## src/rtl/cpri_tx_framer_pkg.sv

```systemverilog
// Shared constants and state type for the CPRI transmit framer.
// CPRI_TX_CHKSUM_EN moves the last payload slot to 94 and puts a checksum in slot 95.
package params_list_pkg;
  localparam int              FRAME_WORDS = 96;
  localparam int              DW          = 64;
  localparam logic [6:0]      PLD_START   = 7'd7;
  localparam logic [6:0]      LAST_SEQ    = 7'(FRAME_WORDS - 1);
  localparam logic [6:0]      RDY_FIRST   = PLD_START - 7'd1;
  localparam logic [15:0]     SYNC_WORD   = 16'h50BC;
  localparam logic [6:0]      HDR_SEQ     = 7'd3;
  localparam logic [6:0]      AGC0_SEQ    = 7'd5;
  localparam logic [6:0]      AGC1_SEQ    = 7'd6;
`ifdef CPRI_TX_CHKSUM_EN
  localparam logic [6:0]      PLD_LAST    = 7'd94;
`else
  localparam logic [6:0]      PLD_LAST    = 7'd95;
`endif

  typedef enum logic [1:0] {
    IDLE = 2'd0,
    CTRL = 2'd1,
    PLD  = 2'd2
  } state_t;
endpackage

```

## src/rtl/cpri_tx_framer_if.sv

```systemverilog
// Payload stream and CPRI word output of the transmit framer.
interface cpri_tx_framer_if;
  import params_list_pkg::*;

  logic [DW-1:0] i_pld_data;
  logic          i_pld_vld;
  logic          o_pld_rdy;
  logic [DW-1:0] o_cpri_tx_data;
  logic          o_cpri_tx_vld;
  logic [6:0]    o_cpri_tx_seq;

  modport master (
    output i_pld_data, i_pld_vld,
    input  o_pld_rdy, o_cpri_tx_data, o_cpri_tx_vld, o_cpri_tx_seq
  );

  modport slave (
    input  i_pld_data, i_pld_vld,
    output o_pld_rdy, o_cpri_tx_data, o_cpri_tx_vld, o_cpri_tx_seq
  );
endinterface

```

## src/rtl/cpri_tx_framer_seq_ctrl.sv

```systemverilog
// Frame state machine: seq counter, start acceptance, payload-ready and frame count.
// CPRI_TX_CHKSUM_EN (via the package) withholds ready for slot 95.
module cpri_tx_seq_ctrl
  import params_list_pkg::*;
(
  input  logic       i_clk,
  input  logic       i_reset,
  input  logic       i_iq_tx_enable,
  output logic       start_s,
  output logic [6:0] seq_nxt_s,
  output logic       busy_nxt_s,
  output logic [6:0] seq_r,
  output logic       busy_r,
  output logic       pld_rdy_s,
  output logic       sync_err_r,
  output logic [7:0] frame_cnt_r,
  output logic [7:0] frame_cnt_nxt_s
);
  state_t state_r;
  state_t state_nxt_s;

  // Next-state and next-seq decode; a start is only legal when idle or on the last word
  always_comb begin
    state_nxt_s = state_r;
    seq_nxt_s   = seq_r;
    start_s     = i_iq_tx_enable &&
                  ((state_r == IDLE) || ((state_r == PLD) && (seq_r == LAST_SEQ)));
    case (state_r)
      IDLE: begin
        seq_nxt_s   = 7'd0;
        state_nxt_s = start_s ? CTRL : IDLE;
      end
      CTRL: begin
        seq_nxt_s   = seq_r + 7'd1;
        state_nxt_s = (seq_r == RDY_FIRST) ? PLD : CTRL;
      end
      PLD: begin
        if (seq_r == LAST_SEQ) begin
          seq_nxt_s   = 7'd0;
          state_nxt_s = start_s ? CTRL : IDLE;
        end else begin
          seq_nxt_s   = seq_r + 7'd1;
          state_nxt_s = PLD;
        end
      end
      default: begin
        seq_nxt_s   = 7'd0;
        state_nxt_s = IDLE;
      end
    endcase
  end

  assign busy_nxt_s      = (state_nxt_s != IDLE);
  assign frame_cnt_nxt_s = start_s ? (frame_cnt_r + 8'd1) : frame_cnt_r;
  // Ready is withheld during reset so no source word is lost to an aborted frame
  assign pld_rdy_s       = !i_reset && (state_r != IDLE) &&
                           (seq_r >= RDY_FIRST) && (seq_r < PLD_LAST);

  // State, seq and status registers
  always_ff @(posedge i_clk) begin
    if (i_reset) begin
      state_r     <= IDLE;
      seq_r       <= 7'd0;
      busy_r      <= 1'b0;
      sync_err_r  <= 1'b0;
      frame_cnt_r <= 8'd0;
    end else begin
      state_r     <= state_nxt_s;
      seq_r       <= seq_nxt_s;
      busy_r      <= busy_nxt_s;
      sync_err_r  <= i_iq_tx_enable && !start_s;
      frame_cnt_r <= frame_cnt_nxt_s;
    end
  end
endmodule

```

## src/rtl/cpri_tx_framer.sv

```systemverilog
// CPRI transmit framer top: header/AGC latches, word mux and registered CPRI output.
// Define CPRI_TX_CHKSUM_EN to carry an XOR checksum of the payload in slot 95.
module cpri_tx_framer
  import params_list_pkg::*;
(
  input  logic                i_clk,
  input  logic                i_reset,
  input  logic                i_iq_tx_enable,
  input  logic [DW-1:0]       i_hdr,
  input  logic [DW-1:0]       i_agc0,
  input  logic [DW-1:0]       i_agc1,
  cpri_tx_framer_if.slave     bus,
  output logic                o_busy,
  output logic                o_underflow,
  output logic                o_sync_err,
  output logic [7:0]          o_frame_cnt
);
  logic          start_s;
  logic          busy_nxt_s;
  logic          busy_r;
  logic          pld_rdy_s;
  logic          sync_err_r;
  logic [6:0]    seq_nxt_s;
  logic [6:0]    seq_r;
  logic [7:0]    frame_cnt_r;
  logic [7:0]    frame_cnt_nxt_s;
  logic [DW-1:0] hdr_r;
  logic [DW-1:0] agc0_r;
  logic [DW-1:0] agc1_r;
  logic [DW-1:0] pld_word_s;
  logic [DW-1:0] data_nxt_s;
  logic [DW-1:0] data_r;
  logic          underflow_nxt_s;
  logic          underflow_r;
  logic          vld_r;
`ifdef CPRI_TX_CHKSUM_EN
  logic [DW-1:0] csum_r;
`endif

  cpri_tx_seq_ctrl u_seq_ctrl (
    .i_clk           (i_clk),
    .i_reset         (i_reset),
    .i_iq_tx_enable  (i_iq_tx_enable),
    .start_s         (start_s),
    .seq_nxt_s       (seq_nxt_s),
    .busy_nxt_s      (busy_nxt_s),
    .seq_r           (seq_r),
    .busy_r          (busy_r),
    .pld_rdy_s       (pld_rdy_s),
    .sync_err_r      (sync_err_r),
    .frame_cnt_r     (frame_cnt_r),
    .frame_cnt_nxt_s (frame_cnt_nxt_s)
  );

  assign pld_word_s    = bus.i_pld_vld ? bus.i_pld_data : {DW{1'b0}};
  assign bus.o_pld_rdy = pld_rdy_s;

  // Select the word for the slot emitted at the next edge
  always_comb begin
    data_nxt_s      = {DW{1'b0}};
    underflow_nxt_s = 1'b0;
    if (start_s) begin
      data_nxt_s = {SYNC_WORD, 40'h0, frame_cnt_nxt_s};
    end else if (pld_rdy_s) begin
      data_nxt_s      = pld_word_s;
      underflow_nxt_s = !bus.i_pld_vld;
    end else if (busy_nxt_s) begin
      case (seq_nxt_s)
        HDR_SEQ:  data_nxt_s = hdr_r;
        AGC0_SEQ: data_nxt_s = agc0_r;
        AGC1_SEQ: data_nxt_s = agc1_r;
`ifdef CPRI_TX_CHKSUM_EN
        LAST_SEQ: data_nxt_s = csum_r;
`endif
        default:  data_nxt_s = {DW{1'b0}};
      endcase
    end else begin
      data_nxt_s = {DW{1'b0}};
    end
  end

  // Output word register and per-frame latches
  always_ff @(posedge i_clk) begin
    if (i_reset) begin
      data_r      <= {DW{1'b0}};
      vld_r       <= 1'b0;
      underflow_r <= 1'b0;
      hdr_r       <= {DW{1'b0}};
      agc0_r      <= {DW{1'b0}};
      agc1_r      <= {DW{1'b0}};
    end else begin
      data_r      <= data_nxt_s;
      vld_r       <= start_s;
      underflow_r <= underflow_nxt_s;
      if (start_s) begin
        hdr_r  <= i_hdr;
        agc0_r <= i_agc0;
        agc1_r <= i_agc1;
      end
    end
  end

`ifdef CPRI_TX_CHKSUM_EN
  // Running XOR of every emitted payload slot, zero-filled ones included
  always_ff @(posedge i_clk) begin
    if (i_reset || start_s) begin
      csum_r <= {DW{1'b0}};
    end else if (pld_rdy_s) begin
      csum_r <= csum_r ^ pld_word_s;
    end
  end
`endif

  assign bus.o_cpri_tx_data = data_r;
  assign bus.o_cpri_tx_vld  = vld_r;
  assign bus.o_cpri_tx_seq  = seq_r;
  assign o_busy             = busy_r;
  assign o_underflow        = underflow_r;
  assign o_sync_err         = sync_err_r;
  assign o_frame_cnt        = frame_cnt_r;
endmodule

```

## src/flat_wrapper.sv

```systemverilog
// flat-port wrapper written by rule: the top's interface ports become plain ports
module cpri_tx_framer_flat import params_list_pkg::*;
  (i_clk, i_reset, i_iq_tx_enable, i_hdr, i_agc0, i_agc1, o_busy, o_underflow, o_sync_err, o_frame_cnt, bus_i_pld_data, bus_i_pld_vld, bus_o_pld_rdy, bus_o_cpri_tx_data, bus_o_cpri_tx_vld, bus_o_cpri_tx_seq);
  cpri_tx_framer_if bus_i ();
  input  logic i_clk;
  input  logic i_reset;
  input  logic i_iq_tx_enable;
  input  logic [DW-1:0] i_hdr;
  input  logic [DW-1:0] i_agc0;
  input  logic [DW-1:0] i_agc1;
  output logic o_busy;
  output logic o_underflow;
  output logic o_sync_err;
  output logic [7:0] o_frame_cnt;
  input wire logic [$bits(bus_i.i_pld_data)-1:0] bus_i_pld_data;
  input wire logic [$bits(bus_i.i_pld_vld)-1:0] bus_i_pld_vld;
  output wire logic [$bits(bus_i.o_pld_rdy)-1:0] bus_o_pld_rdy;
  output wire logic [$bits(bus_i.o_cpri_tx_data)-1:0] bus_o_cpri_tx_data;
  output wire logic [$bits(bus_i.o_cpri_tx_vld)-1:0] bus_o_cpri_tx_vld;
  output wire logic [$bits(bus_i.o_cpri_tx_seq)-1:0] bus_o_cpri_tx_seq;
  assign bus_i.i_pld_data = bus_i_pld_data;
  assign bus_i.i_pld_vld = bus_i_pld_vld;
  assign bus_o_pld_rdy = bus_i.o_pld_rdy;
  assign bus_o_cpri_tx_data = bus_i.o_cpri_tx_data;
  assign bus_o_cpri_tx_vld = bus_i.o_cpri_tx_vld;
  assign bus_o_cpri_tx_seq = bus_i.o_cpri_tx_seq;
  cpri_tx_framer u_core (.i_clk(i_clk), .i_reset(i_reset), .i_iq_tx_enable(i_iq_tx_enable), .i_hdr(i_hdr), .i_agc0(i_agc0), .i_agc1(i_agc1), .bus(bus_i), .o_busy(o_busy), .o_underflow(o_underflow), .o_sync_err(o_sync_err), .o_frame_cnt(o_frame_cnt));
endmodule
```

## config.mk

```make
export PLATFORM = ihp-sg13g2
export DESIGN_NAME = cpri_tx_framer_flat
export DESIGN_NICKNAME = d
export VERILOG_FILES = /design/src/rtl/cpri_tx_framer_pkg.sv /design/src/rtl/cpri_tx_framer_if.sv /design/src/rtl/cpri_tx_framer_seq_ctrl.sv /design/src/rtl/cpri_tx_framer.sv /design/src/flat_wrapper.sv
export SDC_FILE = /design/constraint.sdc
export NUM_CORES = 1
export LEC_CHECK = 0
export BUFFER_PORTS_ARGS = -buffer_cell sg13g2_buf_2
export CAP_MARGIN = 10
export CORE_ASPECT_RATIO = 1.4
export CORE_MARGIN = 20
export CORE_UTILIZATION = 56
export DETAILED_ROUTE_END_ITERATION = 6
export MAX_ROUTING_LAYER = Metal4
export PLACE_DENSITY = 0.82
export SLEW_MARGIN = 5
export SYNTH_ARGS = -nofsm -noshare
export SYNTH_HDL_FRONTEND = slang
export SYNTH_SLANG_ARGS = --single-unit
```

## constraint.sdc

```tcl
create_clock -name i_clk -period 1.7 [get_ports i_clk]
set_input_delay 0.34 -clock i_clk [delete_from_list [all_inputs] [get_ports i_clk]]
set_output_delay 0.34 -clock i_clk [all_outputs]
set_load 0.1 [all_outputs]
```

## ihp-sg13g2_excerpts/config.mk

```make
# Some lines of ihp-sg13g2/config.mk
# A value set with ?= is a default, which the design's own settings replace.
export DONT_USE_CELLS += \
sg13g2_lgcp_1 \
sg13g2_sighold \
sg13g2_slgcp_1 \
sg13g2_dfrbp_2
export CORE_MARGIN ?= 17.5
export PLACE_DENSITY ?= 0.65
export MIN_ROUTING_LAYER    ?= Metal2
export MAX_ROUTING_LAYER    ?= Metal5
```

## ihp-sg13g2_excerpts/tech.lef

```lef
# Some lines of ihp-sg13g2/lef/sg13g2_tech.lef
LAYER Metal1
  TYPE ROUTING ;
  DIRECTION HORIZONTAL ;
  PITCH 0.42 ;
  WIDTH 0.16 ;
END Metal1
LAYER Metal2
  TYPE ROUTING ;
  DIRECTION VERTICAL ;
  PITCH 0.48 ;
  WIDTH 0.20 ;
END Metal2
LAYER Metal3
  TYPE ROUTING ;
  DIRECTION HORIZONTAL ;
  PITCH 0.42 ;
  WIDTH 0.20 ;
END Metal3
LAYER Metal4
  TYPE ROUTING ;
  DIRECTION VERTICAL ;
  PITCH 0.48 ;
  WIDTH 0.20 ;
END Metal4
LAYER Metal5
  TYPE ROUTING ;
  DIRECTION HORIZONTAL ;
  PITCH 0.42 ;
  WIDTH 0.20 ;
END Metal5
# Some lines of ihp-sg13g2/lef/sg13g2_stdcell.lef
SITE CoreSite
  CLASS CORE ;
  SIZE 0.48 BY 3.78 ;
END CoreSite
```

## ihp-sg13g2_excerpts/setRC.tcl

```tcl
# Some lines of ihp-sg13g2/setRC.tcl
# Resistance in kohm and capacitance in pF, per um of wire. Final timing uses extracted values instead.
set_layer_rc -layer Metal2 -resistance 2.53519E-03 -capacitance 1.69121E-04
set_layer_rc -layer Metal3 -resistance 1.54329E-03 -capacitance 1.82832E-04
set_layer_rc -layer Metal4 -resistance 6.31424E-04 -capacitance 1.66454E-04
set_layer_rc -layer Metal5 -resistance 6.84051E-04 -capacitance 8.57431E-05
set_wire_rc -signal -resistance 2.07259E-03 -capacitance 1.73072E-04
set_wire_rc -clock -resistance 2.48603E-03 -capacitance 1.44812E-04
```

## ihp-sg13g2_excerpts/cells.lib

```liberty
/* An excerpt, not the whole library; the values are those that the flow read. Cells: for some kinds
   of gate, the type with the most total area after synthesis of run 1. Some cells of the worst
   setup path after synthesis of run 1 are included. Delay tables are given for some arcs of that
   path, cut to the rows and columns near its slews and loads. Other cells, attributes and tables
   are omitted. */
/* ihp-sg13g2/lib/sg13g2_stdcell_typ_1p20V_25C.lib */
library (sg13g2_stdcell_typ_1p20V_25C) {
  delay_model : table_lookup;
  capacitive_load_unit (1,pf);
  leakage_power_unit : "1pW";
  time_unit : "1ns";
  voltage_unit : "1V";
  nom_temperature : 25;
  nom_voltage : 1.2;
  operating_conditions (sg13g2_stdcell_typ_1p20V_25C) {
    process : 1;
    temperature : 25;
    voltage : 1.2;
  }
  lu_table_template (TIMING_DELAY_7x7ds1) {
    variable_1 : input_net_transition;
    variable_2 : total_output_net_capacitance;
  }
  cell (sg13g2_a21oi_2) {
    area : 14.5152;
    cell_leakage_power : 228.946;
    pin (Y) {
      direction : "output";
      function : "!((A1*A2)+B1)";
    }
    pin (A1) {
      direction : "input";
      capacitance : 0.00581304;
      rise_capacitance : 0.00575811;
      fall_capacitance : 0.00586796;
    }
    pin (A2) {
      direction : "input";
      capacitance : 0.00608028;
      rise_capacitance : 0.00617136;
      fall_capacitance : 0.0059892;
    }
    pin (B1) {
      direction : "input";
      capacitance : 0.00564011;
      rise_capacitance : 0.00578165;
      fall_capacitance : 0.00549856;
    }
  }
  cell (sg13g2_and2_1) {
    area : 9.072;
    cell_leakage_power : 137.61;
    pin (X) {
      direction : "output";
      function : "(A*B)";
      timing () {
        related_pin : "A";
        timing_sense : positive_unate;
        timing_type : combinational;
        cell_fall (TIMING_DELAY_7x7ds1) {
          index_1 ("0.0966, 0.174");
          index_2 ("0.001, 0.0234");
          values ( \
            "0.0899375, 0.147249", \
            "0.110853, 0.169767" \
          );
        }
      }
    }
    pin (A) {
      direction : "input";
      capacitance : 0.00254256;
      rise_capacitance : 0.00254437;
      fall_capacitance : 0.00254074;
    }
    pin (B) {
      direction : "input";
      capacitance : 0.00253612;
      rise_capacitance : 0.0025895;
      fall_capacitance : 0.00248274;
    }
  }
  cell (sg13g2_buf_16) {
    area : 45.36;
    cell_leakage_power : 1385.39;
    pin (X) {
      direction : "output";
      function : "A";
    }
    pin (A) {
      direction : "input";
      capacitance : 0.0170499;
      rise_capacitance : 0.0173358;
      fall_capacitance : 0.016764;
    }
  }
  cell (sg13g2_buf_4) {
    area : 14.5152;
    pin (X) {
      direction : "output";
      function : "A";
      timing () {
        related_pin : "A";
        timing_sense : positive_unate;
        timing_type : combinational;
        cell_rise (TIMING_DELAY_7x7ds1) {
          index_1 ("0.174, 0.3294, 0.6408");
          index_2 ("0.001, 0.0936, 0.156");
          values ( \
            "0.142069, 0.221334, 0.264958", \
            "0.186016, 0.270647, 0.313167", \
            "0.250398, 0.343617, 0.387176" \
          );
        }
      }
    }
    pin (A) {
      direction : "input";
      capacitance : 0.00370215;
      rise_capacitance : 0.0038592;
      fall_capacitance : 0.00354511;
    }
  }
  cell (sg13g2_dfrbpq_1) {
    area : 48.9888;
    cell_leakage_power : 510.516;
    pin (Q) {
      direction : "output";
      function : "IQ";
      timing () {
        related_pin : "CLK";
        timing_sense : non_unate;
        timing_type : rising_edge;
        cell_rise (TIMING_DELAY_7x7ds1) {
          index_1 ("0.0186, 0.0966, 0.174");
          index_2 ("0.039, 0.0648, 0.108");
          values ( \
            "0.264872, 0.336742, 0.456284", \
            "0.303134, 0.374646, 0.494267", \
            "0.328671, 0.400172, 0.519756" \
          );
        }
      }
    }
    pin (CLK) {
      direction : "input";
      capacitance : 0.00276968;
      rise_capacitance : 0.00296935;
      fall_capacitance : 0.00253673;
    }
    pin (D) {
      direction : "input";
      capacitance : 0.00141962;
      rise_capacitance : 0.00140953;
      fall_capacitance : 0.00142972;
    }
    pin (RESET_B) {
      direction : "input";
      capacitance : 0.00508666;
      rise_capacitance : 0.00509659;
      fall_capacitance : 0.00507838;
    }
    ff (IQ,IQN) {
      clear : "RESET_B'";
      clocked_on : "CLK";
      next_state : "D";
    }
  }
  cell (sg13g2_nand2_1) {
    area : 7.2576;
    cell_leakage_power : 81.2456;
    pin (Y) {
      direction : "output";
      function : "!(A*B)";
    }
    pin (A) {
      direction : "input";
      capacitance : 0.00288593;
      rise_capacitance : 0.00292764;
      fall_capacitance : 0.00284422;
    }
    pin (B) {
      direction : "input";
      capacitance : 0.00297812;
      rise_capacitance : 0.00309603;
      fall_capacitance : 0.0028602;
    }
  }
  cell (sg13g2_nor3_1) {
    area : 9.072;
    pin (Y) {
      direction : "output";
      function : "!(A+B+C)";
      timing () {
        related_pin : "B";
        timing_sense : negative_unate;
        timing_type : combinational;
        cell_rise (TIMING_DELAY_7x7ds1) {
          index_1 ("0.0186, 0.0966, 0.174");
          index_2 ("0.0648, 0.108, 0.18");
          values ( \
            "0.632144, 1.00944, 1.63824", \
            "0.66196, 1.03993, 1.66866", \
            "0.688677, 1.06671, 1.69619" \
          );
        }
      }
    }
    pin (A) {
      direction : "input";
      capacitance : 0.00301098;
      rise_capacitance : 0.00297013;
      fall_capacitance : 0.00305182;
    }
    pin (B) {
      direction : "input";
      capacitance : 0.00302226;
      rise_capacitance : 0.00301265;
      fall_capacitance : 0.00303188;
    }
    pin (C) {
      direction : "input";
      capacitance : 0.00289876;
      rise_capacitance : 0.00297618;
      fall_capacitance : 0.00282134;
    }
  }
  cell (sg13g2_nor4_1) {
    area : 10.8864;
    pin (Y) {
      direction : "output";
      function : "!(A+B+C+D)";
      timing () {
        related_pin : "C";
        timing_sense : negative_unate;
        timing_type : combinational;
        cell_fall (TIMING_DELAY_7x7ds1) {
          index_1 ("0.0186, 0.0966, 0.174");
          index_2 ("0.001, 0.0234, 0.039");
          values ( \
            "0.0292068, 0.0805655, 0.115359", \
            "0.0591846, 0.127837, 0.164971", \
            "0.0762581, 0.164032, 0.206986" \
          );
        }
      }
    }
    pin (A) {
      direction : "input";
      capacitance : 0.00298675;
      rise_capacitance : 0.0029524;
      fall_capacitance : 0.00302109;
    }
    pin (B) {
      direction : "input";
      capacitance : 0.003003;
      rise_capacitance : 0.00299387;
      fall_capacitance : 0.00301212;
    }
    pin (C) {
      direction : "input";
      capacitance : 0.00297233;
      rise_capacitance : 0.00298617;
      fall_capacitance : 0.00295848;
    }
    pin (D) {
      direction : "input";
      capacitance : 0.00283259;
      rise_capacitance : 0.00292446;
      fall_capacitance : 0.00274073;
    }
  }
}
```

Word-level counts from Yosys, hierarchy flattened
Index checks and enable logic that the tools add are counted.
W data, S select, Z words.
{"block": "word_totals", "regBits": 277, "latch_bits": 0, "ramBits": 0, "mem_bits_ro": 0, "input_bits": 260, "output_inout_bits": 84, "elab_cells": 51, "n_memories": 0}
{"block": "op_classes", "addsub": 2, "mul": 0, "div_mod_pow": 0, "n_lt_le_gt_ge": 2, "eq_ne": 7, "shifts": 0, "muxes": 12, "n_bitwise": 1, "reduce_logical": 15}
{"cell": "$mux W64", "count": 3}
{"cell": "$pmux W64 S3", "count": 1}
{"cell": "$mux W63", "count": 1}
{"cell": "$eq A7 B3 Y1 const B", "count": 3}
{"cell": "$pmux W7 S2", "count": 1}
{"cell": "$add A8 B1 Y8 const B", "count": 1}
{"cell": "$mux W8", "count": 1}
{"cell": "$add A7 B1 Y7 const B", "count": 1}
{"cell": "$eq A7 B2 Y1 const B", "count": 1}
{"cell": "$eq A7 B7 Y1 const B", "count": 1}
{"cell": "$ge A7 B3 Y1 const B", "count": 1}
{"cell": "$lt A7 B7 Y1 const B", "count": 1}
{"cell": "$mux W7", "count": 1}
{"cell": "$logic_and A1 B1 Y1", "count": 6}
{"cell": "$pmux W2 S3", "count": 1}
{"cell": "$mux W2", "count": 2}
{"cell": "$reduce_bool A2 Y1", "count": 2}
{"cell": "$logic_not A1 Y1", "count": 3}
{"cell": "$reduce_or A3 Y1", "count": 1}
{"cell": "$eq A2 B1 Y1 const B", "count": 1}
{"cell": "$eq A2 B2 Y1 const B", "count": 1}
{"cell": "$logic_not A2 Y1", "count": 1}
{"cell": "$reduce_or A2 Y1", "count": 1}
{"cell": "$logic_or A1 B1 Y1", "count": 1}
{"cell": "2 further kinds", "count": 2}

Depth between registers and ports, before layout
Gate-level depths: netlist of run 1.
{"block": "logic_depth", "ltp_word": 11, "ltp_mapped": 10, "ltp_nobuf": 6}

Cells and area by module
From an unflattened synthesis of run 1, not the netlist that was laid out.
{"block": "unflattened", "cells_unflattened": 1457, "area_unflattened_um2": 24706.6}
{"module": "cpri_tx_framer", "instances": 1, "cells_each": 1322, "area_each_um2": 22674.5}
{"module": "cpri_tx_seq_ctrl", "instances": 1, "cells_each": 135, "area_each_um2": 2032.1}

Worst setup path before layout of run 1
OpenSTA, ideal clock, no wires.
{"block": "synth_path", "kind": "reg-to-reg", "startpoint": "register u_core.u_seq_ctrl.seq_r[6]", "endpoint": "register u_core.underflow_r, in the netlist u_core.o_underflow", "setup_ns": 0.126, "arrival_ns": 2.056, "required_ns": 1.574, "path_slack_ns": -0.482, "path_stages_with_launch": 6, "n_path_buf": 1, "cell_sequence": "dfrbpq_1 buf_4 nor4_1 and2_1 nor3_1 nor2b_1"}
{"block": "synth_between", "elab_chain_len": 5, "elab_cells_between_ends": 10, "classes_between": "order compare (2); eq/ne (1); bitwise (1); reduce/logical (6)"}
{"item": "start: declaration", "line_no": "cpri_tx_framer_seq_ctrl.sv:12", "source": "output logic [6:0] seq_r,"}
{"item": "start signal: assignment", "line_no": "cpri_tx_framer_seq_ctrl.sv:69", "source": "seq_r <= seq_nxt_s;"}
{"item": "$ge A7 B3 Y1", "line_no": "cpri_tx_framer_seq_ctrl.sv:57", "source": "(seq_r >= RDY_FIRST) && (seq_r < PLD_LAST);"}
{"item": "$logic_and A1 B1 Y1", "line_no": "cpri_tx_framer_seq_ctrl.sv:56", "source": "assign pld_rdy_s = !i_reset && (state_r != IDLE) &&"}
{"item": "$logic_and A1 B1 Y1 *", "line_no": "cpri_tx_framer_seq_ctrl.sv:57"}
{"item": "via bus_o_pld_rdy", "line_no": "flat_wrapper.sv:17", "source": "output wire logic [$bits(bus_i.o_pld_rdy)-1:0] bus_o_pld_rdy;"}
{"item": "$not A1 Y1 (no line) *"}
{"item": "$reduce_or A3 Y1 (no line) *"}
{"item": "end signal: assignment", "line_no": "cpri_tx_framer.sv:94", "source": "underflow_r <= underflow_nxt_s;"}
{"item": "end: declaration", "line_no": "cpri_tx_framer.sv:34", "source": "logic underflow_r;"}
Mark *: on every way through the listed nets, which the timed path passes. The rest lies on a longest branch.
A chain may end at the register's enable or synchronous reset.

Worst setup path in the final report of run 1
{"block": "layout_path", "startpoint": "register u_core.u_seq_ctrl.seq_r[2]", "endpoint": "register u_core.hdr_r[27]"}
{"block": "layout_between", "elab_chain_len": 4}
{"item": "$eq A7 B7 Y1", "line_no": "cpri_tx_framer_seq_ctrl.sv:27", "source": "((state_r == IDLE) || ((state_r == PLD) && (seq_r == LAST_SEQ)));"}
{"item": "$logic_and A1 B1 Y1", "line_no": "cpri_tx_framer_seq_ctrl.sv:27"}
{"item": "$logic_or A1 B1 Y1", "line_no": "cpri_tx_framer_seq_ctrl.sv:27"}
{"item": "$logic_and A1 B1 Y1", "line_no": "cpri_tx_framer_seq_ctrl.sv:26", "source": "start_s = i_iq_tx_enable &&"}
{"item": "end signal: assignment", "line_no": "cpri_tx_framer.sv:88", "source": "hdr_r <= {DW{1'b0}};"}
{"item": "end signal: assignment", "line_no": "cpri_tx_framer.sv:96", "source": "hdr_r <= i_hdr;"}
{"item": "end: declaration", "line_no": "cpri_tx_framer.sv:27", "source": "logic [DW-1:0] hdr_r;"}
No other way between the ends.

The excerpt's cells in the synthesized netlist of run 1
{"cell": "dfrbpq_1", "count": 277, "area_um2": 13569.9}
{"cell": "a21oi_2", "count": 171, "area_um2": 2482.1}
{"cell": "nand2_1", "count": 289, "area_um2": 2097.4}
{"cell": "buf_16", "count": 21, "area_um2": 952.6}
{"cell": "and2_1", "count": 54, "area_um2": 489.9}
{"cell": "buf_4", "count": 18, "area_um2": 261.3}
{"cell": "nor4_1", "count": 2, "area_um2": 21.8}
{"cell": "nor3_1", "count": 1, "area_um2": 9.1}
{"cell": "other types (24)", "count": 638, "area_um2": 6772.5}
{"cell": "total", "count": 1471, "area_um2": 26656.5}

Slew, load and delay along the worst setup path after synthesis of run 1
OpenSTA, ideal clock, no wires.
{"block": "synth_launch", "kind": "reg-to-reg", "launch_clk_at_ns": 0.0000}
{"cell": "dfrbpq_1", "arc": "CLK->Q", "edges": "rise->rise", "input_slew_ns": 0.0000, "fanout": 2, "output_load_pF": 0.1039, "cell_delay_ns": 0.4358}
{"cell": "buf_4", "arc": "A->X", "edges": "rise->rise", "input_slew_ns": 0.4256, "fanout": 9, "output_load_pF": 0.0256, "cell_delay_ns": 0.2292}
{"cell": "nor4_1", "arc": "C->Y", "edges": "rise->fall", "input_slew_ns": 0.0594, "fanout": 2, "output_load_pF": 0.0054, "cell_delay_ns": 0.0569}
{"cell": "and2_1", "arc": "A->X", "edges": "fall->fall", "input_slew_ns": 0.1162, "fanout": 2, "output_load_pF": 0.0060, "cell_delay_ns": 0.1082}
{"cell": "nor3_1", "arc": "B->Y", "edges": "fall->rise", "input_slew_ns": 0.0324, "fanout": 2, "output_load_pF": 0.1023, "cell_delay_ns": 0.9650}
{"cell": "nor2b_1", "arc": "B_N->Y", "edges": "rise->rise", "input_slew_ns": 1.2741, "fanout": 1, "output_load_pF": 0.0014, "cell_delay_ns": 0.2609}
{"block": "synth_path_end", "arrival_ns": 2.0559, "required_ns": 1.5737, "path_slack_ns": -0.4822}

==> flow_metrics.env, run 1 <==
export IMPL_clk_pin_slew_worst_paths_ns=0.03
export IMPL_synth_cell_types=32
export IMPL_setup_viol=0
export IMPL_ys_seq_elements=277
export IMPL_htree_levels=3
export IMPL_final_setup_tns_ns=0
export IMPL_required_ns=1.87
export IMPL_skew_ns=0.00729
export IMPL_drive_above_1_share_pct=35.3
export IMPL_timing_max_cap_violations=0
export IMPL_criticalPathCategory="reg2reg"
export IMPL_track_usage_pct=15.5
export IMPL_wl_per_cell_um=26.3
export IMPL_syn_instance_count=1471
export IMPL_p_int_mw=13.5
export IMPL_leakagePower_nw=1060
export IMPL_port_buffer_count=343
export IMPL_initial_utilization_pct=57.3
export IMPL_period_share_pct=92.6
export IMPL_p_per_area_mw_per_mm2=491
export IMPL_layout_cells_most_common_list="366 x buf_2, 289 x nand2_1, 277 x dfrbpq_1, 277 x tiehi, 172 x nand2_2"
export IMPL_synth_top_flop_cell="dfrbpq_1"
export IMPL_die_area_mm2=0.0669
export IMPL_drt_pass1_iterations=4
export IMPL_fp_coreArea_mm2=0.0466
export IMPL_ys_seq_area_share_pct=50.9
export IMPL_hp_class="in2reg"
export IMPL_synth_warnings=1
export IMPL_dp_cells=2147
export IMPL_insertion_delay_ns=0.30
export IMPL_p_switching_mw=2.77
export IMPL_tightest_slew_ns=0.313
export IMPL_finalHoldViolations=0
export IMPL_grt_overflow_total=0
export IMPL_fin_crit_ns=1.57
export IMPL_crit_fanout=8
export IMPL_grt_pass1_wl_mm=86.7
export IMPL_nNetsFinal=2458
export IMPL_drv_slew=0
export IMPL_layout_commonest_cell="buf_2"
export IMPL_drc=0
export IMPL_vdd_ir_drop_max_v=0.00944
export IMPL_swShare_pct=17.1
export IMPL_row_count=67
export IMPL_combPwrFrac_pct=7.1
export IMPL_clock_path_buffers=3
export IMPL_clockPowerShare_pct=35.6
export IMPL_slew_limit_headroom_pct=87.5
export IMPL_holdWs_ns=0.183
export IMPL_syn_area_mm2=0.0267
export IMPL_final_cells=2202
export IMPL_cts_hold_buf=0
export IMPL_tap_cells=0
export IMPL_grt_max_degree=11
export IMPL_post_place_ws_ns=0.0633
export IMPL_area_delta_synth_final_pct=24.0
export IMPL_first_global_vias=12200
export IMPL_cts_sinks=277
export IMPL_ioPinCount=344
export IMPL_seqPwrFrac_pct=57.3
export IMPL_status="finished, final reports clean"
export IMPL_postRouteAntennaNets=0
export IMPL_arrival_ns=1.74
export IMPL_fin_ws_ns=0.126
export IMPL_start_kind="flip-flop"
export IMPL_drt_initial_drc_count=685
export IMPL_die_h_um=298
export IMPL_drt_total_wl_mm=58.0
export IMPL_antenna_found_initial=0
export IMPL_cts_root_buf="buf_8"
export IMPL_place_gp_congestion=0.741
export IMPL_cts_tree="done"
export IMPL_vias=11800
export IMPL_end_kind="flip-flop"
export IMPL_cts_buffers=44
export IMPL_fp_dieW_um=224
export IMPL_rsz0062_at_grt="no"
export IMPL_dp_hpwl_mm=47.0
export IMPL_max_freq_mhz=635
export IMPL_drv_fanout=0
export IMPL_avgSynthCellArea_um2=18.1
export IMPL_vias_per_cell=5.38
export IMPL_diodes=0
-- synth_stat cells (5+ instances only) --
cell / number / area [µm²]
xor2_1: 14 / 203
a21oi_2: 171 / 2480
buf_4: 18 / 261
a22oi_1: 65 / 705
buf_16: 21 / 953
nor2_1: 65 / 472
xnor2_1: 6 / 87.1
a21oi_1: 81 / 735
mux2_1: 16 / 290
and3_1: 5 / 63.5
nand2_1: 289 / 2100
and2_1: 54 / 490
o21ai_1: 54 / 490
nand2b_1: 19 / 172
nand3_1: 15 / 136
buf_2: 20 / 181
nor2b_1: 11 / 99.8
buf_1: 45 / 327
dfrbpq_1: 277 / 13600
nand2_2: 172 / 1870
buf_8: 31 / 731
-- critical path, cell delays in order, from the launching register on --
cell and delay (ns):
dfrbpq_1 0.23, nand4_1 0.18, o21ai_1 0.21, and2_2 0.18, buf_8 0.10, buf_8 0.09, buf_1 0.09, buf_1 0.16
nand2_1 0.13, a21oi_2 0.07
-- per-stage QoR --
| stage | utilization [%] | cell area (µm²) | power, mW |
|---|---|---|---|
| floorplan | - | 28700 | 10.3 |
| global placement | 66.5 | 31000 | 10.5 |
| detailed placement | 66.5 | 31000 | 10.5 |
| CTS | 70.9 | 33000 | 16.3 |
| global route | 71.0 | 33100 | 16.6 |
| finish | 71.0 | 33100 | 16.2 |
-- flip-flops by register name (all words and copies together), names as in the netlist --
name / cells
u_core.u_seq_ctrl.seq_r: 7
u_core.hdr_r: 64
u_core.bus.o_cpri_tx_data: 64
u_core.agc1_r: 64
u_core.u_seq_ctrl.frame_cnt_r: 8
u_core.bus.o_cpri_tx_vld: 1
u_core.o_underflow: 1
u_core.agc0_r: 64
u_core.u_seq_ctrl.state_r: 2
u_core.u_seq_ctrl.sync_err_r: 1
u_core.u_seq_ctrl.busy_r: 1
-- logic make-up (layout without fill, tap and decap cells) --
logic type	Yosys count	count (layout)	share of synthesized area, %
other	1	277	0.0272
muxes	16	16	1.09
xor gates and xnor gates	20	20	1.09
AOI/OAI and AO/OA	373	373	16.6
DFF	277	277	50.9
buffers and inverters	138	593	9.27
and+or+nand+nor	646	646	21.0
-- per-layer routing --
| metal | global-route usage [%] | routed length (µm) |
|---|---|---|
| Metal5 | - | 0 |
| Metal4 | 0.131 | 1770 |
| Metal3 | 16.4 | 24100 |
| Metal2 | 29.7 | 32100 |
-- power groups by stage --
| stage | combinational (mW) | clock, mW | sequential, mW |
|---|---|---|---|
| floorplan | 0.850 | 0 | 9.41 |
| global placement | 1.10 | 0 | 9.36 |
| detailed placement | 1.13 | 0 | 9.36 |
| CTS | 1.13 | 5.84 | 9.29 |
| global route | 1.26 | 6.06 | 9.31 |
| finish | 1.15 | 5.78 | 9.30 |
-- final timing paths --
kind	from	to	slack (ns)	depth (start not counted)
hold / removal	bus_i_pld_vld	u_core.o_underflow	0.18	2
setup / recovery	u_core.u_seq_ctrl.seq_r[2]	u_core.hdr_r[27]	0.13	9
hold reg to reg	u_core.agc0_r[3]	u_core.agc0_r[3]	0.29	2
setup reg to reg	u_core.u_seq_ctrl.seq_r[2]	u_core.hdr_r[27]	0.13	9
-- repair_timing --
item	4_1_cts	5_1_grt
setup buffers	0	4
setup endpoints to repair	0	61
gates resized for setup	0	3
-- cell type report --
class	instances	area [µm²]
Multi-Input combinational cell	1055	10600
Sequential cell	277	13600
Timing Repair Buffer	540	4790
Tie cell	277	2010
Clock buffer	50	2050
Inverter	3	18.1
Fill cell	2148	13500
No activity file was read; power rests on OpenSTA's default activity.
==> run 2: changes to the inputs <==
CAP_MARGIN = default   (was 10)
CORE_UTILIZATION = 55   (was 56)
SYNTH_HIERARCHICAL = 1   (was default)
==> run 2 against run 1 <==
- combinational power rose by 10%
- sequential share of layout area rose by 0.45 points
- synthesized cell count fell by 0.95%
- die area fell by 4.8%
- count of clock-buffer cells in the layout did not move
- via count rose by 6.3%
- first-iteration DRC count rose by 32%
- non-clock buffer count rose by 32
- sequential power barely moved
- fmax fell by 2.3%
- wire length rose by 1.7%
- worst setup slack got worse by 0.037 ns
==> flow_metrics.env, run 2 <==
export IMPL_status="finished, final reports clean"
export IMPL_dp_cells=2165
export IMPL_fin_crit_ns=1.61
export IMPL_vias=12600
export IMPL_die_area_mm2=0.0637
export IMPL_hold_start="bus_i_pld_vld"
export IMPL_avgSynthCellArea_um2=17.0
export IMPL_crit_top_cell="nand2_2"
export IMPL_tightest_slew_ns=0.266
export IMPL_power_mw=16.3
export IMPL_r2r_cells=10
export IMPL_period_share_pct=94.8
export IMPL_antenna_found_initial=0
export IMPL_drc=0
export IMPL_htree_levels=3
export IMPL_finalHoldViolations=0
export IMPL_grt_max_degree=9
export IMPL_required_ns=1.86
export IMPL_drv_fanout=0
export IMPL_leakagePower_nw=912
export IMPL_track_usage_pct=16.5
export IMPL_initial_utilization_pct=56.3
export IMPL_cts_buffers=44
export IMPL_wl_per_cell_um=26.5
export IMPL_die_h_um=291
export IMPL_drive_above_1_share_pct=22.2
export IMPL_hold_depth=2
export IMPL_cts_root_buf="buf_8"
export IMPL_synth_top_flop_cell="dfrbpq_1"
export IMPL_timing_max_cap_violations=0
export IMPL_final_setup_tns_ns=0
export IMPL_area_delta_synth_final_pct=32.5
export IMPL_first_global_vias=12400
export IMPL_clk_pin_slew_worst_paths_ns=0.03
export IMPL_insertion_delay_ns=0.31
export IMPL_slowest_stage="dfrbpq_2"
export IMPL_end_kind="flip-flop"
export IMPL_cts_hold_buf=0
export IMPL_start_kind="flip-flop"
export IMPL_max_freq_mhz=621
export IMPL_drt_total_wl_mm=59.0
export IMPL_drt_initial_drc_count=901
export IMPL_hp_class="in2reg"
export IMPL_drv_slew=0
export IMPL_n_fill_cell=1964
export IMPL_diodes=0
export IMPL_synth_common_cells="277 x dfrbpq_1, 261 x nand2_1, 209 x a21oi_1, 196 x nand2b_1, 65 x a221oi_1"
export IMPL_crit_fanout=8
export IMPL_cpPeakStageDelay_ns=0.21
export IMPL_place_gp_congestion=0.708
export IMPL_clock_path_buffers=3
export IMPL_port_buffer_count=343
export IMPL_arrival_ns=1.78
export IMPL_row_count=65
export IMPL_yosysMostFrequentCell="dfrbpq_1"
export IMPL_fp_coreArea_mm2=0.0439
export IMPL_layout_cells_most_common_list="384 x buf_2, 277 x tiehi, 268 x dfrbpq_1, 250 x nand2_1, 209 x a21oi_1"
export IMPL_syn_area_mm2=0.0247
export IMPL_final_cells=2225
export IMPL_synth_warnings=5
export IMPL_slew_limit_headroom_pct=89.4
export IMPL_min_to="u_core/o_underflow"
export IMPL_tap_cells=0
export IMPL_layout_commonest_cell="buf_2"
export IMPL_ys_seq_area_share_pct=54.9
export IMPL_ys_seq_elements=277
export IMPL_postRouteAntennaNets=0
export IMPL_setup_viol=0
export IMPL_fp_dieW_um=219
export IMPL_skew_ns=0.0100
export IMPL_p_per_area_mw_per_mm2=499
export IMPL_cts_sinks=277
export IMPL_syn_instance_count=1457
export IMPL_grt_overflow_total=0
export IMPL_dp_hpwl_mm=47.4
export IMPL_vdd_ir_drop_max_v=0.0114
export IMPL_rr_endpoint="u_core/bus.o_cpri_tx_data[16]"
export IMPL_synth_cell_types=32
export IMPL_drt_pass1_iterations=5
export IMPL_synth_area_leaders="dfrbpq_1 55%, a21oi_1 7.7%, nand2_1 7.7%"
export IMPL_grt_pass1_wl_mm=87.8
export IMPL_holdWs_ns=0.170
export IMPL_criticalPathCategory="reg2reg"
export IMPL_vias_per_cell=5.66
export IMPL_nNetsFinal=2481
export IMPL_cp_cell_sequence="and4_2 -> nand2_2 -> a221oi_1 -> inv_1 -> nor4_2 -> and3_2 -> nand2_2 -> buf_8 -> buf_4 -> o21ai_1"
export IMPL_cts_tree="done"
export IMPL_synth_top_cell_area_share_pct=54.9
export IMPL_synth_top_area_cell="dfrbpq_1"
export IMPL_ioPinCount=344
export IMPL_rr_startpoint="u_core/u_seq_ctrl/seq_r[3]"
export IMPL_ff2ff_setup_slack_ns=0.09
[run 2: changes by cell type after synthesis, sizes merged, moves of 39 or more]
| cell | delta |
|---|---|
| a21oi | -43 |
| a221oi | +65 |
| nand2b | +176 |
| a22oi | -62 |
| and3 | +54 |
| nand2 | -199 |
| nor2 | -39 |
[run 2: logic make-up after synthesis]
group	Yosys count	share of synthesized area, %
AND/OR/NAND/NOR	679	24.2
buffers and inverters	139	5.66
XOR/XNOR	9	0.529
multiplexers	4	0.294
AO/OA/AOI/OAI	347	14.4
other	2	0.0588
flip-flops	277	54.9
[run 2: through the flow]
step / setup WS, ns / utilization [%] / cell area [µm²]
after floorplan: -0.315 / - / 26800
after global routing: -0.00576 / 74.6 / 32700
final: 0.0888 / 74.6 / 32700
after global placement: 0.0273 / 69.5 / 30500
after CTS: 0.00752 / 74.3 / 32600
after detailed placement: -0.0844 / 69.5 / 30500
[run 2: what timing repair did]
item	4_1_cts	5_1_grt
setup buffers	1	9
gates resized for setup	10	33
pin swaps	2	10
setup endpoints to repair	28	127
[run 2: worst max path at each step]
stage / end / start / slack (ns) / cells after the start
final: u_core/bus.o_cpri_tx_data[16] / u_core/u_seq_ctrl/seq_r[3] / 0.09 / 10
after global routing: u_core/bus.o_cpri_tx_data[35] / u_core/u_seq_ctrl/state_r[0] / -0.006 / 10
after CTS: u_core/bus.o_cpri_tx_data[35] / u_core/u_seq_ctrl/seq_r[3] / 0.008 / 10
after detailed placement: u_core/bus.o_cpri_tx_data[3] / u_core/u_seq_ctrl/seq_r[0] / -0.08 / 10
after global placement: u_core/bus.o_cpri_tx_data[0] / u_core/u_seq_ctrl/state_r[1] / 0.03 / 9
after floorplan: u_core/bus.o_cpri_tx_data[46] / u_core/u_seq_ctrl/seq_r[0] / -0.31 / 12
[run 2: final cells by class]
type	count	area [µm²]	share of cell area (%)
clock buffer	50	2050	6.26
inverter	10	56.2	0.172
sequential	277	13600	41.5
timing repair buffer	572	5260	16.1
tie	277	2010	6.14
multi-input combinational	1039	9780	29.9
[run 2: worst max-delay path: cells and delay by family, from the launching register on]
kind            cells  cell delay, ns
compound gates      2            0.30
buf+inv             3            0.30
flops               1            0.21
simple gates        5            0.66
[run 2: power by group]
part / switching, mW / internal (mW) / total [mW]
sequential: 0.106 / 9.20 / 9.31
clock: 1.92 / 3.84 / 5.75
combinational: 0.698 / 0.573 / 1.27
total: 2.72 / 13.6 / 16.3
[run 2: metal layers]
layer   share of wire [%]  vias up  routed length (µm)  global-route usage (%)
Metal1                  -     6431                   -                       -
Metal2                 55     5684               32200                    31.8
Metal3                 40      477               23600                    17.0
Metal4                5.4        0                3210                   0.378
Metal5                  0        -                   0                       -
==> run 3: changes to the inputs <==
CELL_PAD_IN_SITES_DETAIL_PLACEMENT = 0   (was default)
CELL_PAD_IN_SITES_GLOBAL_PLACEMENT = 1   (was default)
CORE_UTILIZATION = 43   (was 55)
PLACE_DENSITY = 0.81   (was 0.82)
==> run 3 against run 2 <==
- utilization down 16 points
- register-to-register slack about the same
- total power up 2.9%
- final cell count up 0.49%
- highest routed layer unchanged
==> flow_metrics.env, run 3 (synthesis results as in run 2) <==
export IMPL_cts_root_buf="buf_16"
export IMPL_rr_startpoint="u_core/u_seq_ctrl/state_r[0]"
export IMPL_post_place_ws_ns=-0.218
export IMPL_crit_fanout=8
export IMPL_drt_total_wl_mm=60.3
export IMPL_p_per_area_mw_per_mm2=507
export IMPL_vias=12100
export IMPL_regArea_mm2=0.0136
export IMPL_drt_pass1_iterations=4
export IMPL_status="finished, final reports clean"
export IMPL_required_ns=1.82
export IMPL_drv_fanout=0
export IMPL_holdWs_ns=0.211
export IMPL_slew_limit_headroom_pct=87.1
export IMPL_drv_slew=0
export IMPL_power_mw=16.8
export IMPL_fp_dieW_um=243
export IMPL_slowest_stage="dfrbpq_2"
export IMPL_start_kind="flip-flop"
export IMPL_final_setup_tns_ns=0
export IMPL_grt_pass1_wl_mm=89.2
export IMPL_nNetsFinal=2492
export IMPL_ioPinCount=344
export IMPL_dp_hpwl_mm=49.2
export IMPL_vdd_ir_drop_max_v=0.0375
export IMPL_vias_per_cell=5.43
export IMPL_wl_per_cell_um=27.0
export IMPL_row_count=74
export IMPL_htree_levels=3
export IMPL_finalHoldViolations=0
export IMPL_place_gp_congestion=0.696
export IMPL_multiInputGateArea_mm2=0.00979
export IMPL_cp_cell_sequence="xnor2_1 -> buf_2 -> nor4_2 -> a221oi_1 -> inv_1 -> nor4_2 -> and3_1 -> nand2_2 -> buf_4 -> buf_8 -> buf_4 -> o21ai_1"
export IMPL_cpPeakStageDelay_ns=0.19
export IMPL_fp_coreArea_mm2=0.0565
export IMPL_tightest_slew_ns=0.324
export IMPL_fin_ws_ns=0.0856
export IMPL_postRouteAntennaNets=0
export IMPL_diodes=0
export IMPL_die_h_um=324
export IMPL_drc=0
export IMPL_tap_cells=0
export IMPL_cts_sinks=277
export IMPL_skew_ns=0.00428
export IMPL_hold_start="bus_i_pld_vld"
export IMPL_setup_viol=0
export IMPL_antenna_found_initial=0
export IMPL_critPathTopFamily="buffers and inverters"
export IMPL_arrival_ns=1.74
export IMPL_die_area_mm2=0.0785
export IMPL_initial_utilization_pct=43.7
export IMPL_timing_max_cap_violations=0
export IMPL_end_kind="flip-flop"
export IMPL_clock_path_buffers=3
export IMPL_first_global_vias=12700
export IMPL_area_delta_synth_final_pct=34.2
export IMPL_track_usage_pct=13.7
export IMPL_cp_num_buf_inv=5
export IMPL_clk_pin_slew_worst_paths_ns=0.02
export IMPL_hp_class="in2reg"
export IMPL_fin_crit_ns=1.61
export IMPL_leakagePower_nw=1650
export IMPL_grt_max_degree=9
export IMPL_grt_overflow_total=0
export IMPL_cts_buffers=44
export IMPL_insertion_delay_ns=0.26
export IMPL_layout_commonest_cell="buf_2"
export IMPL_max_freq_mhz=619
export IMPL_n_fill_cell=3124
export IMPL_layout_cells_most_common_list="389 x buf_2, 277 x tiehi, 269 x dfrbpq_1, 250 x nand2_1, 209 x a21oi_1"
export IMPL_drt_initial_drc_count=547
export IMPL_cts_tree="done"
export IMPL_period_share_pct=95.0
export IMPL_cp_startpoint="u_core/u_seq_ctrl/state_r[0]"
export IMPL_port_buffer_count=343
export IMPL_drive_above_1_share_pct=22.5
export IMPL_criticalPathCategory="reg2reg"
==> run 3: repair_timing <==
action,4_1_cts,5_1_grt
setup endpoints to repair,125,151
pin swaps,2,8
hold buffers,0,0
gates resized for setup,3,26
setup buffers,3,12
==> run 3: layout make-up <==
type                    count  area share, %
clock buffers              50           6.78
inverters                  10          0.181
multi-input cells        1039           29.5
flip-flops and latches    277           41.0
tie cells                 277           6.07
repair buffers            583           16.5
==> run 3: where the power goes <==
| group | total (mW) | internal (mW) | switching, mW |
|---|---|---|---|
| logic | 1.28 | 0.586 | 0.696 |
| registers | 9.30 | 9.20 | 0.0988 |
| clock network | 6.23 | 4.23 | 2.00 |
==> run 3: layer usage <==
metal   wire length [µm]  share of wire, %  global-route usage, %  vias to the layer above
Metal3             26000                43                   15.3                      195
Metal5                 0                 0                      -                        -
Metal4              1380               2.3                  0.122                        0
Metal1                 -                 -                      -                     6447
Metal2             32900                55                   25.2                     5496
==> run 3: per-stage QoR <==
stage,utilization [%],std cells,instance area [µm²]
after detailed placement,54.2,2171,30600
after CTS,58.2,2224,32900
after floorplan,-,1732,26800
after global routing,58.6,2236,33100
final,58.6,2236,33100
after global placement,54.2,2170,30600
==> run 3: path summary, 6_finish.rpt <==
kind | depth (start not counted) | to | slack [ns]
worst min-delay path | 2 | u_core/o_underflow | 0.21
worst max register to register | 12 | u_core/bus.o_cpri_tx_data[29] | 0.09
worst max-delay path | 12 | u_core/bus.o_cpri_tx_data[29] | 0.09
worst min register to register | 2 | u_core/agc0_r[29] | 0.30
==> run 3: worst register-to-register path, stage delays in order, from the launching register on <==
cell and delay [ns]:
dfrbpq_2 0.19, xnor2_1 0.17, buf_2 0.14, nor4_2 0.04
a221oi_1 0.11, inv_1 0.07, nor4_2 0.13, and3_1 0.16
nand2_2 0.07, buf_4 0.11, buf_8 0.09, buf_4 0.09
o21ai_1 0.11
